### config.mk
export PLATFORM = ihp-sg13g2
export DESIGN_NAME = dc_fu_dma_read_controller_flat
export DESIGN_NICKNAME = d
export VERILOG_FILES = /design/src/rtl/dc_fu_dma_read_controller_pkg.sv /design/src/rtl/dc_fu_dma_read_controller_if.sv /design/src/rtl/dc_fu_dma_address_generator.sv /design/src/rtl/dc_fu_dma_read_controller.sv /design/src/flat_wrapper.sv
export SDC_FILE = /design/constraint.sdc
export NUM_CORES = 1
export LEC_CHECK = 0
export BUFFER_PORTS_ARGS = -buffer_cell sg13g2_buf_2
export CORE_MARGIN = 30
export CORE_UTILIZATION = 40
export CTS_CLUSTER_DIAMETER = 50
export DETAILED_ROUTE_END_ITERATION = 10
export GPL_TIMING_DRIVEN = 0
export PLACE_DENSITY = 0.66
export SYNTH_ARGS = -nofsm -noshare
export SYNTH_HDL_FRONTEND = slang
export SYNTH_HIERARCHICAL = 1
export SYNTH_SLANG_ARGS = --single-unit
### constraint.sdc
create_clock -name clk -period 1.75 [get_ports clk]
set_clock_uncertainty 0.15 [all_clocks]
set_input_delay 0.0875 -clock clk [delete_from_list [all_inputs] [get_ports clk]]
set_output_delay 0.0875 -clock clk [all_outputs]
set_load 0.02 [all_outputs]
### src/rtl/dc_fu_dma_read_controller_pkg.sv
// Shared types and AXI constants for the fetching-unit DMA read path.
package dc_fu_dma_pkg;

  typedef enum logic [1:0] {
    ST_IDLE,
    ST_ISSUE,
    ST_DRAIN,
    ST_DONE
  } dma_rd_state_t;

  localparam logic [1:0] AXI_BURST_INCR = 2'b01;
  localparam logic [1:0] AXI_RESP_OKAY  = 2'b00;

endpackage

### src/rtl/dc_fu_dma_read_controller_if.sv
// AXI4 read address channel plus the observed R-channel handshake signals.
interface dc_fu_dma_read_controller_if #(
  parameter int AXI_ARADDR_WIDTH = 32
);
  logic [AXI_ARADDR_WIDTH-1:0] araddr;
  logic [7:0]                  arlen;
  logic [2:0]                  arsize;
  logic [1:0]                  arburst;
  logic                        arvalid;
  logic                        arready;
  logic                        rvalid;
  logic                        rready;
  logic                        rlast;
  logic [1:0]                  rresp;

  modport master (
    output araddr, arlen, arsize, arburst, arvalid,
    input  arready, rvalid, rready, rlast, rresp
  );

  modport slave (
    input  araddr, arlen, arsize, arburst, arvalid,
    output arready, rvalid, rready, rlast, rresp
  );
endinterface

### src/rtl/dc_fu_dma_address_generator.sv
// Splits one line into INCR bursts of at most 2**MAX_BURST_LEN beats and
// steps the burst address/length on every accepted AR.
module dc_fu_dma_address_generator #(
  parameter int FETCH_WORD_COUNT_WIDTH = 16,
  parameter int AXI_ARADDR_WIDTH       = 32,
  parameter int MAX_BURST_LEN          = 4,
  parameter int READ_DATA_SIZE         = 1
) (
  input  logic                                        clk,
  input  logic                                        nrst,
  input  logic                                        start_fetch,
  input  logic                                        next_addr,
  input  logic [AXI_ARADDR_WIDTH-1:0]                 base_addr,
  input  logic [FETCH_WORD_COUNT_WIDTH-1:0]           word_count,
  output logic [AXI_ARADDR_WIDTH-1:0]                 araddr,
  output logic [7:0]                                  arlen,
  output logic [FETCH_WORD_COUNT_WIDTH-MAX_BURST_LEN:0] trans_count
);
  localparam int CW    = FETCH_WORD_COUNT_WIDTH;
  localparam int AW    = AXI_ARADDR_WIDTH;
  localparam int TC_W  = FETCH_WORD_COUNT_WIDTH - MAX_BURST_LEN + 1;
  localparam int BEATS = 1 << MAX_BURST_LEN;
  localparam logic [AW-1:0] ADDR_STEP  = AW'(BEATS << READ_DATA_SIZE);
  localparam logic [AW-1:0] ALIGN_MASK = ~AW'((1 << READ_DATA_SIZE) - 1);
  localparam logic [CW-1:0] BEATS_W    = CW'(BEATS);

  logic [AW-1:0]   addr_q;
  logic [CW-1:0]   remaining_q;
  logic [TC_W-1:0] trans_q;
  logic [CW:0]     count_round;
  logic [CW-1:0]   burst_words;

  // Burst count is the word count rounded up to whole bursts.
  assign count_round = {1'b0, word_count} + (CW+1)'(BEATS - 1);
  assign burst_words = (remaining_q > BEATS_W) ? BEATS_W : remaining_q;

  assign araddr      = addr_q;
  assign arlen       = (burst_words == '0) ? 8'd0 : 8'(burst_words - CW'(1));
  assign trans_count = trans_q;

  always_ff @(posedge clk or negedge nrst) begin
    if (!nrst) begin
      addr_q      <= '0;
      remaining_q <= '0;
      trans_q     <= '0;
    end else if (start_fetch) begin
      addr_q      <= base_addr & ALIGN_MASK;
      remaining_q <= word_count;
      trans_q     <= TC_W'(count_round >> MAX_BURST_LEN);
    end else if (next_addr && (trans_q != '0)) begin
      addr_q      <= addr_q + ADDR_STEP;
      remaining_q <= (remaining_q > BEATS_W) ? (remaining_q - BEATS_W) : '0;
      trans_q     <= trans_q - TC_W'(1);
    end
  end
endmodule

### src/rtl/dc_fu_dma_read_controller.sv
// Line-fetch AR sequencer: issues one line's bursts, limits outstanding
// bursts by counting rlast, and flags line completion and read errors.
module dc_fu_dma_read_controller
  import dc_fu_dma_pkg::*;
#(
  parameter int FETCH_WORD_COUNT_WIDTH = 16,
  parameter int AXI_ARADDR_WIDTH       = 32,
  parameter int MAX_BURST_LEN          = 4,
  parameter int READ_DATA_SIZE         = 1,
  parameter int MAX_OUTSTANDING        = 4
) (
  input  logic                              clk,
  input  logic                              nrst,
  input  logic                              en,
  input  logic                              line_req_valid,
  output logic                              line_req_ready,
  input  logic [AXI_ARADDR_WIDTH-1:0]       line_base_addr,
  input  logic [FETCH_WORD_COUNT_WIDTH-1:0] line_word_count,
  dc_fu_dma_read_controller_if.master       m_axi,
  output logic                              unaligned_read,
  output logic                              line_done,
  output logic                              busy,
  output logic                              rd_err
);
  localparam int TC_W  = FETCH_WORD_COUNT_WIDTH - MAX_BURST_LEN + 1;
  localparam int OUT_W = $clog2(MAX_OUTSTANDING + 1);

  dma_rd_state_t    state_q, state_d;
  logic [OUT_W-1:0] outstanding_q;
  logic [TC_W-1:0]  gen_trans_count;
  logic             accept, arvalid, ar_hs, r_last_beat, r_err_beat;

  assign accept      = en && line_req_valid && (state_q == ST_IDLE);
  assign arvalid     = en && (state_q == ST_ISSUE) && (gen_trans_count != '0) &&
                       (outstanding_q < OUT_W'(MAX_OUTSTANDING));
  assign ar_hs       = arvalid && m_axi.arready;
  assign r_last_beat = en && m_axi.rvalid && m_axi.rready && m_axi.rlast;
  assign r_err_beat  = en && m_axi.rvalid && m_axi.rready && (m_axi.rresp != AXI_RESP_OKAY);

  dc_fu_dma_address_generator #(
    .FETCH_WORD_COUNT_WIDTH (FETCH_WORD_COUNT_WIDTH),
    .AXI_ARADDR_WIDTH       (AXI_ARADDR_WIDTH),
    .MAX_BURST_LEN          (MAX_BURST_LEN),
    .READ_DATA_SIZE         (READ_DATA_SIZE)
  ) u_addr_gen (
    .clk         (clk),
    .nrst        (nrst),
    .start_fetch (accept),
    .next_addr   (ar_hs),
    .base_addr   (line_base_addr),
    .word_count  (line_word_count),
    .araddr      (m_axi.araddr),
    .arlen       (m_axi.arlen),
    .trans_count (gen_trans_count)
  );

  assign m_axi.arvalid = arvalid;
  assign m_axi.arsize  = 3'(READ_DATA_SIZE);
  assign m_axi.arburst = AXI_BURST_INCR;
  assign line_req_ready = (state_q == ST_IDLE);
  assign line_done      = (state_q == ST_DONE);
  assign busy           = (state_q != ST_IDLE);

  always_comb begin
    state_d = state_q;
    case (state_q)
      ST_IDLE:  if (accept) state_d = ST_ISSUE;
      ST_ISSUE: if (gen_trans_count == '0) state_d = ST_DRAIN;
      ST_DRAIN: if (outstanding_q == '0) state_d = ST_DONE;
      ST_DONE:  state_d = ST_IDLE;
      default:  state_d = ST_IDLE;
    endcase
  end

  always_ff @(posedge clk or negedge nrst) begin
    if (!nrst) state_q <= ST_IDLE;
    else if (en) state_q <= state_d;
  end

  // An rlast with nothing outstanding is a stray beat and must not underflow.
  always_ff @(posedge clk or negedge nrst) begin
    if (!nrst) begin
      outstanding_q <= '0;
    end else if (ar_hs && !(r_last_beat && (outstanding_q != '0))) begin
      outstanding_q <= outstanding_q + OUT_W'(1);
    end else if (!ar_hs && r_last_beat && (outstanding_q != '0)) begin
      outstanding_q <= outstanding_q - OUT_W'(1);
    end
  end

  always_ff @(posedge clk or negedge nrst) begin
    if (!nrst) begin
      rd_err         <= 1'b0;
      unaligned_read <= 1'b0;
    end else begin
      if (accept) begin
        rd_err         <= 1'b0;
        unaligned_read <= line_base_addr[0];
      end else if (r_err_beat) begin
        rd_err <= 1'b1;
      end
    end
  end
endmodule

### src/flat_wrapper.sv
// flat-port wrapper written by rule: the top's interface ports become plain ports
module dc_fu_dma_read_controller_flat import dc_fu_dma_pkg::*;
#(
  parameter int FETCH_WORD_COUNT_WIDTH = 16,
  parameter int AXI_ARADDR_WIDTH       = 32,
  parameter int MAX_BURST_LEN          = 4,
  parameter int READ_DATA_SIZE         = 1,
  parameter int MAX_OUTSTANDING        = 4
)
  (clk, nrst, en, line_req_valid, line_req_ready, line_base_addr, line_word_count, unaligned_read, line_done, busy, rd_err, m_axi_araddr, m_axi_arlen, m_axi_arsize, m_axi_arburst, m_axi_arvalid, m_axi_arready, m_axi_rvalid, m_axi_rready, m_axi_rlast, m_axi_rresp);
  dc_fu_dma_read_controller_if #(.AXI_ARADDR_WIDTH(AXI_ARADDR_WIDTH)) m_axi_i ();
  input  logic clk;
  input  logic nrst;
  input  logic en;
  input  logic line_req_valid;
  output logic line_req_ready;
  input  logic [AXI_ARADDR_WIDTH-1:0] line_base_addr;
  input  logic [FETCH_WORD_COUNT_WIDTH-1:0] line_word_count;
  output logic unaligned_read;
  output logic line_done;
  output logic busy;
  output logic rd_err;
  output wire logic [$bits(m_axi_i.araddr)-1:0] m_axi_araddr;
  output wire logic [$bits(m_axi_i.arlen)-1:0] m_axi_arlen;
  output wire logic [$bits(m_axi_i.arsize)-1:0] m_axi_arsize;
  output wire logic [$bits(m_axi_i.arburst)-1:0] m_axi_arburst;
  output wire logic [$bits(m_axi_i.arvalid)-1:0] m_axi_arvalid;
  input wire logic [$bits(m_axi_i.arready)-1:0] m_axi_arready;
  input wire logic [$bits(m_axi_i.rvalid)-1:0] m_axi_rvalid;
  input wire logic [$bits(m_axi_i.rready)-1:0] m_axi_rready;
  input wire logic [$bits(m_axi_i.rlast)-1:0] m_axi_rlast;
  input wire logic [$bits(m_axi_i.rresp)-1:0] m_axi_rresp;
  assign m_axi_araddr = m_axi_i.araddr;
  assign m_axi_arlen = m_axi_i.arlen;
  assign m_axi_arsize = m_axi_i.arsize;
  assign m_axi_arburst = m_axi_i.arburst;
  assign m_axi_arvalid = m_axi_i.arvalid;
  assign m_axi_i.arready = m_axi_arready;
  assign m_axi_i.rvalid = m_axi_rvalid;
  assign m_axi_i.rready = m_axi_rready;
  assign m_axi_i.rlast = m_axi_rlast;
  assign m_axi_i.rresp = m_axi_rresp;
  dc_fu_dma_read_controller #(.FETCH_WORD_COUNT_WIDTH(FETCH_WORD_COUNT_WIDTH), .AXI_ARADDR_WIDTH(AXI_ARADDR_WIDTH), .MAX_BURST_LEN(MAX_BURST_LEN), .READ_DATA_SIZE(READ_DATA_SIZE), .MAX_OUTSTANDING(MAX_OUTSTANDING)) u_core (.clk(clk), .nrst(nrst), .en(en), .line_req_valid(line_req_valid), .line_req_ready(line_req_ready), .line_base_addr(line_base_addr), .line_word_count(line_word_count), .m_axi(m_axi_i), .unaligned_read(unaligned_read), .line_done(line_done), .busy(busy), .rd_err(rd_err));
endmodule
==> summary.txt, run 1 <==
Status
  – Status: finished, violations left
  – Failing checks: max-fanout violations, negative setup slack

Placed design
  – Gpl congestion: 0.566
  – HPWL Detailed: 14,500 um
  – # port buffers: 98
  – Dpl cell area: 8340 um2

Setup path
  – CP max FO: 8
  – CP startpoint kind: flip-flop
  – Req. time, crit path: 1.80 ns
  – Worst path cell trace: nand3b_1, buf_1, or2_1, nand2b_1, inv_2, nand4_1, a21o_2, buf_8, buf_1, nor4_2, xnor2_1, o21ai_1
  – Critical path endpoint category: flip-flop
  – Delay-heaviest family, CP: simple AND/OR/NAND/NOR gates
  – Most used cell, CP: buf_1
  – R2r startpoint: u_core/outstanding_q[2]
  – Largest stage delay on the critical path: 0.21 ns
  – CP arrival: 1.90 ns
  – CP Buf/Inv Count: 4
  – Crit path kind: reg2reg
  – Critical path origin: u_core/outstanding_q[2]
  – Slowest CP cell: a21o_2

STA
  – RSZ-0062 raised after global routing: true
  – Min cycle time layout: 1.85 ns
  – Final setup viols: 12
  – Max-slew headroom: 86.2%
  – Pins over their fanout limit: 1
  – Fmax: 540 MHz
  – Final WS setup: -0.102 ns
  – Final setup TNS: -0.369 ns
  – Final Max Slew Viols: 0
  – Final hold vios: 0
  – Tcrit/Tclk final: 106%
  – Worst-Margin Slew: 0.345 ns

Cells and area
  – Layout cell share with drive strength beyond 1: 25.9%
  – Cell area after layout: 10,300 um2
  – Diode count: 0
  – Synth-to-Final Area Change: 43.6%
  – Final #Nets: 760
  – Filler cells: 967

Routing
  – Routed wire length: 19,800 um
  – Routed len/inst: 27.8 um
  – Post-DRT Antenna Nets: 0
  – Pre-antenna DRT Iters: 5
  – Via count: 4,145
  – Vias per inst: 5.81
  – Remaining DRCs: 0
  – DR iter-0 viols: 233

Logic synthesis
  – Avg Cell Area, Syn: 16.0 um2
  – Seq/Total Area, Yosys: 45.6%
  – Most used DFF post-synth: dfrbpq_1
  – Most numerous cell in the Yosys netlist: dfrbpq_1
  – Cell Area, Synth: 7200 um2
  – Synth top cells by count: dfrbpq_1 (67), nand2_1 (48), o21ai_1 (47)
  – Netlist cell types: 37
  – Synth area leader: dfrbpq_1
  – Top-area cell type share of the netlist area: 45.6%
  – Seq cells post-synth: 67
  – Largest cells by area after synthesis: dfrbpq_1 (46%), o21ai_1 (5.9%), xnor2_1 (5.2%)
  – Cell count after synthesis: 450
  – YS warnings: 5

Global route
  – Number of global-route vias before repair: 4,213
  – GRT overflow: 0
  – First-pass GRT wire length: 29,000 um
  – Pin count of the biggest net entering global routing: 17
  – Initial antenna violation count: 0
  – Gr usage total: 6.96%

CTS
  – Clk root buf: buf_4
  – Clk buf depth: 2
  – CTS tree: built
  – Clock net sink count: 67
  – H-tree depth: 4
  – CTS Buf Count: 17
  – Clock transition at path regs: 0.03 ns
  – Worst-Skew Late Latency: 0.33 ns

Die
  – Height of the die: 194 um
  – Die ar.: 37,700 um2
  – Die W: 194 um
  – Initial core utilization: 40.8%
  – # rows: 35
  – Io pins: 109
  – Num tapcells: 0
  – Core area: 17,700 um2

Power and ir drop
  – Peak VDD IR: 5.23 mV
  – PwrDens: 580 nW/um2
  – Pleak: 527 nW
  – Total Power: 6.00 mW

Worst hold path
  – Hold Startpoint: m_axi_rready
  – Hold WC Path Type: in2reg

Run
  – Max Cap Viol: 0
[final cells by class]
type | instances | area [um2] | share of cell area (%)
buffer | 27 | 234 | 2.26
clock buffer | 17 | 392 | 3.79
clock inverter | 13 | 70.8 | 0.685
inverter | 26 | 145 | 1.40
multi-input combinational | 326 | 3620 | 35.1
sequential | 67 | 3290 | 31.9
tie | 10 | 72.6 | 0.702
timing repair buffer | 227 | 2500 | 24.2
[sequential cells by signal (all words and copies together), names as in the netlist]
| signal | cells |
|---|---|
| u_core/u_addr_gen/araddr | 31 |
| u_core/rd_err | 1 |
| u_core/u_addr_gen/trans_count | 13 |
| u_core/outstanding_q | 3 |
| u_core/state_q | 2 |
| u_core/unaligned_read | 1 |
| u_core/u_addr_gen/remaining_q | 16 |
[cell families (layout without fill, tap and decap cells)]
group           after synthesis  after routing  share of synthesized area (%)
mux                          11             11                           2.77
flops                        67             67                           45.6
other cells                   3             10                          0.303
xor+xnor                     47             47                           9.48
simple gates                171            171                           23.0
buf+inv                      54            310                           5.39
compound gates               97             97                           13.4
[worst min-delay path: stages]
cell and delay [ns]:
buf_2 0.07, and4_1 0.10, and3_1 0.09, a221oi_1 0.11
[layer usage]
layer	up-vias	global-route usage [%]	wire, um
Metal5	-	0	13
Metal4	2	0.192	722
Metal3	113	10.6	8470
Metal2	1900	17.8	10600
Metal1	2130	-	-
[layout by cell type (no fill, tap or decap), drive strengths merged, types with 4 or more instances in the layout]
| master | synthesis | final |
|---|---|---|
| buf | 28 | 213 |
| dfrbpq | 67 | 67 |
| dlygate4sd3 | 0 | 58 |
| nand2 | 48 | 48 |
| o21ai | 47 | 47 |
| inv | 26 | 39 |
| a21oi | 28 | 28 |
| xnor2 | 26 | 26 |
| xor2 | 21 | 21 |
| nor3 | 21 | 21 |
| nand3 | 16 | 16 |
| nor4 | 16 | 16 |
| nor2 | 13 | 13 |
| mux2 | 11 | 11 |
| nand4 | 10 | 10 |
| or2 | 9 | 9 |
| a22oi | 9 | 9 |
| and2 | 8 | 8 |
| a221oi | 8 | 8 |
| tielo | 2 | 8 |
| nand2b | 8 | 8 |
| nor2b | 6 | 6 |
| and4 | 6 | 6 |
| a21o | 5 | 5 |
| nand3b | 4 | 4 |
[path summary, 6_finish.rpt]
kind                                                      to  cells past startpoint  slack, ns
setup / recovery                u_core/u_addr_gen/araddr[24]                     12      -0.10
hold / removal                       u_core/outstanding_q[1]                      4       0.04
setup reg to reg                u_core/u_addr_gen/araddr[24]                     12      -0.10
hold reg to reg            u_core/u_addr_gen/remaining_q[15]                      2       0.16
max in group asynchronous       u_core/u_addr_gen/araddr[17]                      5       0.46
min in group asynchronous   u_core/u_addr_gen/trans_count[4]                      3       0.35
[stage by stage]
| stage | setup slack [ns] | hold slack (ns) | utilization [%] | instances |
|---|---|---|---|---|
| after detailed placement | -0.293 | 0.107 | 47.2 | 583 |
| after floorplan | 0.155 | 0.0345 | - | 457 |
| after global placement | -0.0877 | 0.104 | 46.1 | 555 |
| final | -0.102 | 0.0358 | 58.6 | 713 |
| after global routing | -0.187 | 0.0492 | 58.6 | 713 |
| after CTS | -0.0469 | -0.214 | 56.4 | 688 |
[power breakdown]
part	switching, mW	internal [mW]
clock	0.456	0.710
sequential	0.437	2.92
combinational	0.733	0.741
[timing repair]
item / in CTS / in global routing
setup buffers: 18 / 29
pin swaps: 11 / 29
gates cloned: 0 / 0
endpoints found under the hold margin: 70 / 1
endpoints found under the setup margin: 51 / 50
resized for setup: 24 / 39
hold buffers: 57 / 1
(Power assumes the default switching activity.)
==> inputs of run 2 (changes only) <==
--- a/config.mk
+++ b/config.mk
@@ -7,11 +7,11 @@
 export LEC_CHECK = 0
 export BUFFER_PORTS_ARGS = -buffer_cell sg13g2_buf_2
 export CORE_MARGIN = 30
-export CORE_UTILIZATION = 40
+export CORE_UTILIZATION = 25
 export CTS_CLUSTER_DIAMETER = 50
 export DETAILED_ROUTE_END_ITERATION = 10
 export GPL_TIMING_DRIVEN = 0
-export PLACE_DENSITY = 0.66
+export PLACE_DENSITY = 0.46
 export SYNTH_ARGS = -nofsm -noshare
 export SYNTH_HDL_FRONTEND = slang
 export SYNTH_HIERARCHICAL = 1
==> summary.txt, run 2 (synthesized netlist as in run 1, its figures left out) <==
Run
  – Max Cap Viol: 0 (unchanged)

CTS
  – Clock transition at path regs: 0.03 ns (about the same)
  – Worst-Skew Late Latency: 0.30 ns (-0.03 ns)
  – Clk buf depth: 2 (unchanged)
  – CTS tree: built
  – CTS Buf Count: 17 (unchanged)
  – Clk root buf: buf_8
  – Clock net sink count: 67 (unchanged)
  – H-tree depth: 4 (unchanged)

Global route
  – GRT overflow: 0 (unchanged)
  – Gr usage total: 5.28% (-1.7 points)
  – Initial antenna violation count: 0 (unchanged)
  – Number of global-route vias before repair: 4,275 (+1.5%)
  – Pin count of the biggest net entering global routing: 17 (unchanged)
  – First-pass GRT wire length: 30,400 um (+4.6%)

Setup path
  – Largest stage delay on the critical path: 0.20 ns (about the same)
  – CP startpoint kind: flip-flop
  – Crit path kind: reg2reg
  – CP max FO: 4 (-4)
  – CP Buf/Inv Count: 12 (+8)
  – Critical path origin: u_core/u_addr_gen/trans_count[8]
  – R2r startpoint: u_core/u_addr_gen/trans_count[8]
  – Slowest CP cell: dfrbpq_2
  – Delay-heaviest family, CP: buffers and inverters
  – Worst path cell trace: nor4_2, nand4_1, buf_2, nand2b_1, buf_1, buf_1, buf_1, buf_1, buf_1, buf_1, buf_1, buf_1, buf_1, buf_1, buf_1, a221oi_1
  – Critical path endpoint category: flip-flop
  – Req. time, crit path: 1.77 ns (-0.03 ns)
  – Most used cell, CP: buf_1
  – CP arrival: 1.77 ns (-0.13 ns)

Routing
  – Metal3 WL: 10,000 um (+19%)
  – Via count: 4,056 (-2.1%)
  – Pre-antenna DRT Iters: 5 (unchanged)
  – Routed wire length: 20,700 um (+4.6%)
  – Routed len/inst: 28.7 um (+3.4%)
  – DRT Metal2 WL: 10,400 um (-2.1%)
  – Post-DRT Antenna Nets: 0 (unchanged)
  – Remaining DRCs: 0 (unchanged)
  – Routed Metal4 length: 288 um (-60%)
  – DR iter-0 viols: 141 (-39%)
  – Vias per inst: 5.63 (-3.2%)

Die
  – Core area: 28,200 um2 (+60%)
  – Num tapcells: 0 (unchanged)
  – Die ar.: 52,800 um2 (+40%)
  – Die W: 230 um (+18%)
  – # rows: 44 (+26%)
  – Height of the die: 230 um (+18%)
  – Initial core utilization: 25.5% (-15 points)
  – Io pins: 109 (unchanged)

STA
  – Final hold vios: 0 (unchanged)
  – Max-slew headroom: 85.9% (-0.30 points)
  – Final Max Slew Viols: 0 (unchanged)
  – Pins over their fanout limit: 1 (unchanged)
  – Worst-Margin Slew: 0.353 ns (+0.00740 ns)
  – Fmax: 571 MHz (+5.8%)
  – Fin Hold WS: 0.0386 ns (+0.00281 ns)
  – Final setup viols: 1 (-11)
  – Final WS setup: -0.000874 ns (+0.102 ns)
  – Tcrit/Tclk final: 100% (-5.8 points)
  – RSZ-0062 raised after global routing: true
  – Min cycle time layout: 1.75 ns (-0.102 ns)

Placed design
  – Gpl congestion: 0.566 (about the same)
  – Dpl cell area: 8350 um2 (about the same)
  – Placed insts: 584 (+0.17%)
  – DP Worst Slack: -0.373 ns (-0.0800 ns)
  – HPWL Detailed: 15,900 um (+9.4%)
  – # port buffers: 98 (unchanged)

Cells and area
  – Cell area after layout: 10,800 um2 (+4.3%)
  – Layout cell share with drive strength beyond 1: 26.1% (+0.13 points)
  – Diode count: 0 (unchanged)
  – Final #Nets: 768 (+1.1%)
  – Commonest non-fill, non-tap cell in the layout: buf_2
  – Non-filler cells, final: 721 (+1.1%)
  – Max FFs per register: 31 (unchanged)
  – Filler cells: 1,803 (+86%)
  – Synth-to-Final Area Change: 49.8%
  – Most frequent cells in the layout: buf_2 (109), buf_1 (82), dlygate4sd3_1 (57), dfrbpq_1 (57), o21ai_1 (47)

Status
  – Failing checks: max-fanout violations, negative setup slack
  – Status: finished, violations left

Power and ir drop
  – Peak VDD IR: 5.97 mV (+14%)
  – Total Power: 6.80 mW (+13%)
  – PwrDens: 631 nW/um2 (+8.7%)
  – Pleak: 1160 nW (+120%)

Worst hold path
  – Hold WC Path Type: in2reg
  – Hold Startpoint: line_req_valid
## run 2: final cells by class
type / instances / area (um2) / area share [%]
timing repair buffer: 237 / 2570 / 23.8
multi-input combinational: 326 / 3650 / 33.8
tie: 10 / 72.6 / 0.673
buffer: 25 / 225 / 2.09
clock inverter: 13 / 70.8 / 0.656
clock buffer: 17 / 749 / 6.95
inverter: 26 / 149 / 1.38
sequential: 67 / 3300 / 30.6
## run 2: per-stage QoR
stage                     util, %  setup TNS (ns)
after floorplan                 -               0
after global placement       28.9           -2.53
after detailed placement     29.6          -12.01
after CTS                    37.3         -0.0230
after global routing         38.3           -3.12
final                        38.3       -0.000874
## run 2: path summary, 6_finish.rpt
path                                                     end  slack [ns]  cells after the start
setup / recovery                     u_core/outstanding_q[1]     -0.0009                     16
hold / removal                   u_core/u_addr_gen/araddr[5]        0.04                      5
setup reg to reg                     u_core/outstanding_q[1]     -0.0009                     16
hold reg to reg            u_core/u_addr_gen/remaining_q[15]        0.16                      2
max in group asynchronous              u_core/unaligned_read        0.62                      5
min in group asynchronous   u_core/u_addr_gen/trans_count[8]        0.16                      3
## run 2: metal layers
layer	GRT usage, %	part of all wire [%]
Metal2	12.0	50
Metal3	9.37	49
Metal4	0.0420	1.4
Metal5	0	0
## run 2: worst reg2reg max path, stage delays in order (launching register included)
cell      delay [ns]
dfrbpq_2        0.20
nor4_2          0.19
nand4_1         0.12
buf_2           0.11
nand2b_1        0.05
buf_1           0.07
buf_1           0.06
buf_1           0.06
buf_1           0.07
buf_1           0.07
buf_1           0.07
buf_1           0.06
buf_1           0.06
buf_1           0.06
buf_1           0.06
buf_1           0.06
a221oi_1        0.07
## run 2: report_power, final
| part | internal [mW] | switching (mW) |
|---|---|---|
| logic | 0.735 | 0.710 |
| registers | 2.93 | 0.439 |
| clock network | 1.39 | 0.595 |
| total | 5.06 | 1.74 |
## run 2: repair_timing
action                                 4_1_cts  5_1_grt
endpoints found under the hold margin       67        0
setup endpoints to repair                   55       60
gates resized for setup                     31       39
hold buffers                                57        0
setup buffers                               44       19
pin swaps                                   12       31
==> inputs of run 3 (changes only) <==
--- a/config.mk
+++ b/config.mk
@@ -6,7 +6,7 @@
 export NUM_CORES = 1
 export LEC_CHECK = 0
 export BUFFER_PORTS_ARGS = -buffer_cell sg13g2_buf_2
-export CORE_MARGIN = 30
+export CORE_MARGIN = 24
 export CORE_UTILIZATION = 25
 export CTS_CLUSTER_DIAMETER = 50
 export DETAILED_ROUTE_END_ITERATION = 10
==> summary.txt, run 3 (synthesized netlist as in run 1, its figures left out) <==
Status
  – Status: finished, violations left
  – Failing checks: negative hold slack, max-fanout violations

Setup path
  – Largest stage delay on the critical path: 0.18 ns (-0.02 ns)
  – CP max FO: 8 (+4)
  – Worst path cell trace: nand3b_1, or2_1, nand2b_2, inv_2, nand4_1, buf_2, a21o_2, buf_8, nor4_2, xor2_1, mux2_1
  – R2r startpoint: u_core/outstanding_q[2]
  – Crit path kind: reg2reg
  – Critical path endpoint category: flip-flop
  – Req. time, crit path: 1.78 ns (about the same)
  – FF-to-FF End: u_core/u_addr_gen/araddr[29]
  – CP startpoint kind: flip-flop
  – Worst r2r path cells: 11 (-5)
  – CP arrival: 1.73 ns (-0.04 ns)
  – Slack of the worst reg-to-reg path: 0.05 ns (+0.05 ns)
  – Slowest CP cell: dfrbpq_2

Cells and area
  – Multi-input logic area: 3580 um2 (-1.8%)
  – Cell area after layout: 10,500 um2 (-2.5%)
  – Finished Core Util: 37.3% (-0.97 points)
  – Final #Nets: 748 (-2.6%)
  – Max FFs per register: 31 (unchanged)
  – Diode count: 0 (unchanged)
  – Most frequent cells in the layout: buf_2 (109), buf_1 (64), dlygate4sd3_1 (57)
  – Filler cells: 1,832 (+1.6%)
  – Layout cell share with drive strength beyond 1: 25.0% (-1.1 points)
  – Synth-to-Final Area Change: 46.0%
  – Reg area: 3300 um2 (about the same)
  – Commonest non-fill, non-tap cell in the layout: buf_2

Routing
  – Post-DRT Antenna Nets: 0 (unchanged)
  – Routed len/inst: 27.8 um (-3.3%)
  – Routed Metal4 length: 222 um (-23%)
  – Pre-antenna DRT Iters: 4 (-1)
  – Via count: 3,929 (-3.1%)
  – Remaining DRCs: 0 (unchanged)
  – Metal3 WL: 9650 um (-4.0%)
  – DRT Metal2 WL: 9600 um (-7.5%)
  – DR iter-0 viols: 180 (+28%)
  – Routed wire length: 19,500 um (-6.0%)
  – Vias per inst: 5.60 (-0.37%)

CTS
  – CTS Buf Count: 17 (unchanged)
  – Clock transition at path regs: 0.03 ns (about the same)
  – Clk root buf: buf_8
  – Worst-Skew Late Latency: 0.30 ns (about the same)
  – CTS tree: built
  – H-tree depth: 4 (unchanged)
  – Clk buf depth: 2 (unchanged)
  – Clock net sink count: 67 (unchanged)

Global route
  – First-pass GRT wire length: 29,300 um (-3.4%)
  – Number of global-route vias before repair: 4,173 (-2.4%)
  – GRT overflow: 0 (unchanged)
  – Pin count of the biggest net entering global routing: 17 (unchanged)
  – Initial antenna violation count: 0 (unchanged)
  – Gr usage total: 5.52% (+0.24 points)

STA
  – Min cycle time layout: 1.70 ns (-0.0491 ns)
  – Fmax: 588 MHz (+2.9%)
  – Final setup viols: 0 (-1)
  – Max-slew headroom: 84.0% (-1.9 points)
  – Worst-Margin Slew: 0.400 ns (+0.0478 ns)
  – Final hold vios: 2 (+2)
  – Final Max Slew Viols: 0 (unchanged)
  – Fin Hold WS: -0.0103 ns (-0.0489 ns)
  – Pins over their fanout limit: 1 (unchanged)
  – Tcrit/Tclk final: 97.2% (-2.8 points)
  – RSZ-0062 raised after global routing: true
  – Final WS setup: 0.0482 ns (+0.0491 ns)

Run
  – Max Cap Viol: 0 (unchanged)

Power and ir drop
  – NetSw: 1.70 mW (-2.3%)
  – Peak VDD IR: 9.72 mV (+63%)
  – Total Power: 6.76 mW (-0.68%)
  – PwrDens: 643 nW/um2 (+1.9%)
  – Switching Share: 25.2% (-0.43 points)
  – Logic gate share of total power: 21.0% (-0.2 points)
  – Pleak: 1170 nW (+0.70%)
  – Sequential share of power: 49.6% (about the same)
  – Design internal power: 5.05 mW (-0.11%)
  – Clock power frac: 29.4% (+0.2 points)

Die
  – Core area: 28,200 um2 (unchanged)
  – Io pins: 109 (unchanged)
  – Initial core utilization: 25.5% (unchanged)
  – Height of the die: 218 um (-5.2%)
  – Num tapcells: 0 (unchanged)
  – Die W: 218 um (-5.2%)
  – Die ar.: 47,400 um2 (-10%)
  – # rows: 44 (unchanged)

Placed design
  – Gpl congestion: 0.547 (-3.4%)
  – HPWL Detailed: 14,900 um (-6.0%)
  – Dpl cell area: 8340 um2 (about the same)
  – # port buffers: 98 (unchanged)
  – DP Worst Slack: -0.389 ns (-0.0162 ns)

Worst hold path
  – Hold WC Path Type: in2async
-- run 3: cell types whose count changed in the layout (fill, tap and decap cells not counted), sizes merged --
cell | before | now
buf | 222 | 202
-- run 3: how the worst max path moves through the flow --
stage	start	to	slack, ns	cells after the start
floorplan	u_core/state_q[0]	u_core/u_addr_gen/araddr[19]	0.16	10
finish	u_core/outstanding_q[2]	u_core/u_addr_gen/araddr[29]	0.05	11
global placement	u_core/state_q[0]	u_core/u_addr_gen/araddr[22]	-0.14	10
detailed placement	u_core/state_q[1]	u_core/u_addr_gen/remaining_q[7]	-0.39	10
CTS	u_core/u_addr_gen/trans_count[9]	u_core/outstanding_q[1]	0.0002	16
global route	u_core/outstanding_q[2]	u_core/u_addr_gen/araddr[29]	-0.06	11
-- run 3: cell type report --
cell class,count,share of cell area [%]
repair buffers,216,22.5
flip-flops and latches,67,31.4
plain buffers,26,2.16
inverters,26,1.36
clock buffers,17,7.13
tie cells,10,0.691
multi-input cells,326,34.1
clock inverters,13,0.674
-- run 3: power groups by stage --
stage               clock network (mW)  logic, mW  registers [mW]
floorplan                            0      0.631            3.45
global placement                     0       1.29            3.33
detailed placement                   0       1.30            3.35
CTS                               2.03       1.42            3.35
global route                      2.10       1.55            3.43
finish                            1.99       1.42            3.35
-- run 3: repair_timing --
item,in CTS,in global routing
pin swaps,11,13
setup buffers,23,12
hold buffers,57,0
gates resized for setup,26,23
endpoints found under the hold margin,67,0
gates cloned,0,0
endpoints found under the setup margin,58,55
-- run 3: metal layers --
metal	global-route usage [%]	part of all wire [%]
Metal5	0	0
Metal2	12.4	49
Metal4	0	1.1
Metal3	9.94	50
-- run 3: through the flow --
stage	setup TNS [ns]	cells	hold WS (ns)
2_1_floorplan	0	457	0.0345
3_3_place_gp	-2.62	555	0.107
3_5_place_dp	-13.06	583	0.106
4_1_cts	0	692	0.0199
5_1_grt	-0.559	701	0.0376
6_report	0	701	-0.0103
-- run 3: critical path: cells and delay by family (launching register included) --
| kind | cells | cell delay (ns) |
|---|---|---|
| buffers and inverters | 3 | 0.26 |
| multiplexers | 1 | 0.10 |
| AO/OA/AOI/OAI | 1 | 0.16 |
| flip-flops | 1 | 0.18 |
| AND/OR/NAND/NOR | 5 | 0.60 |
| XOR/XNOR | 1 | 0.14 |
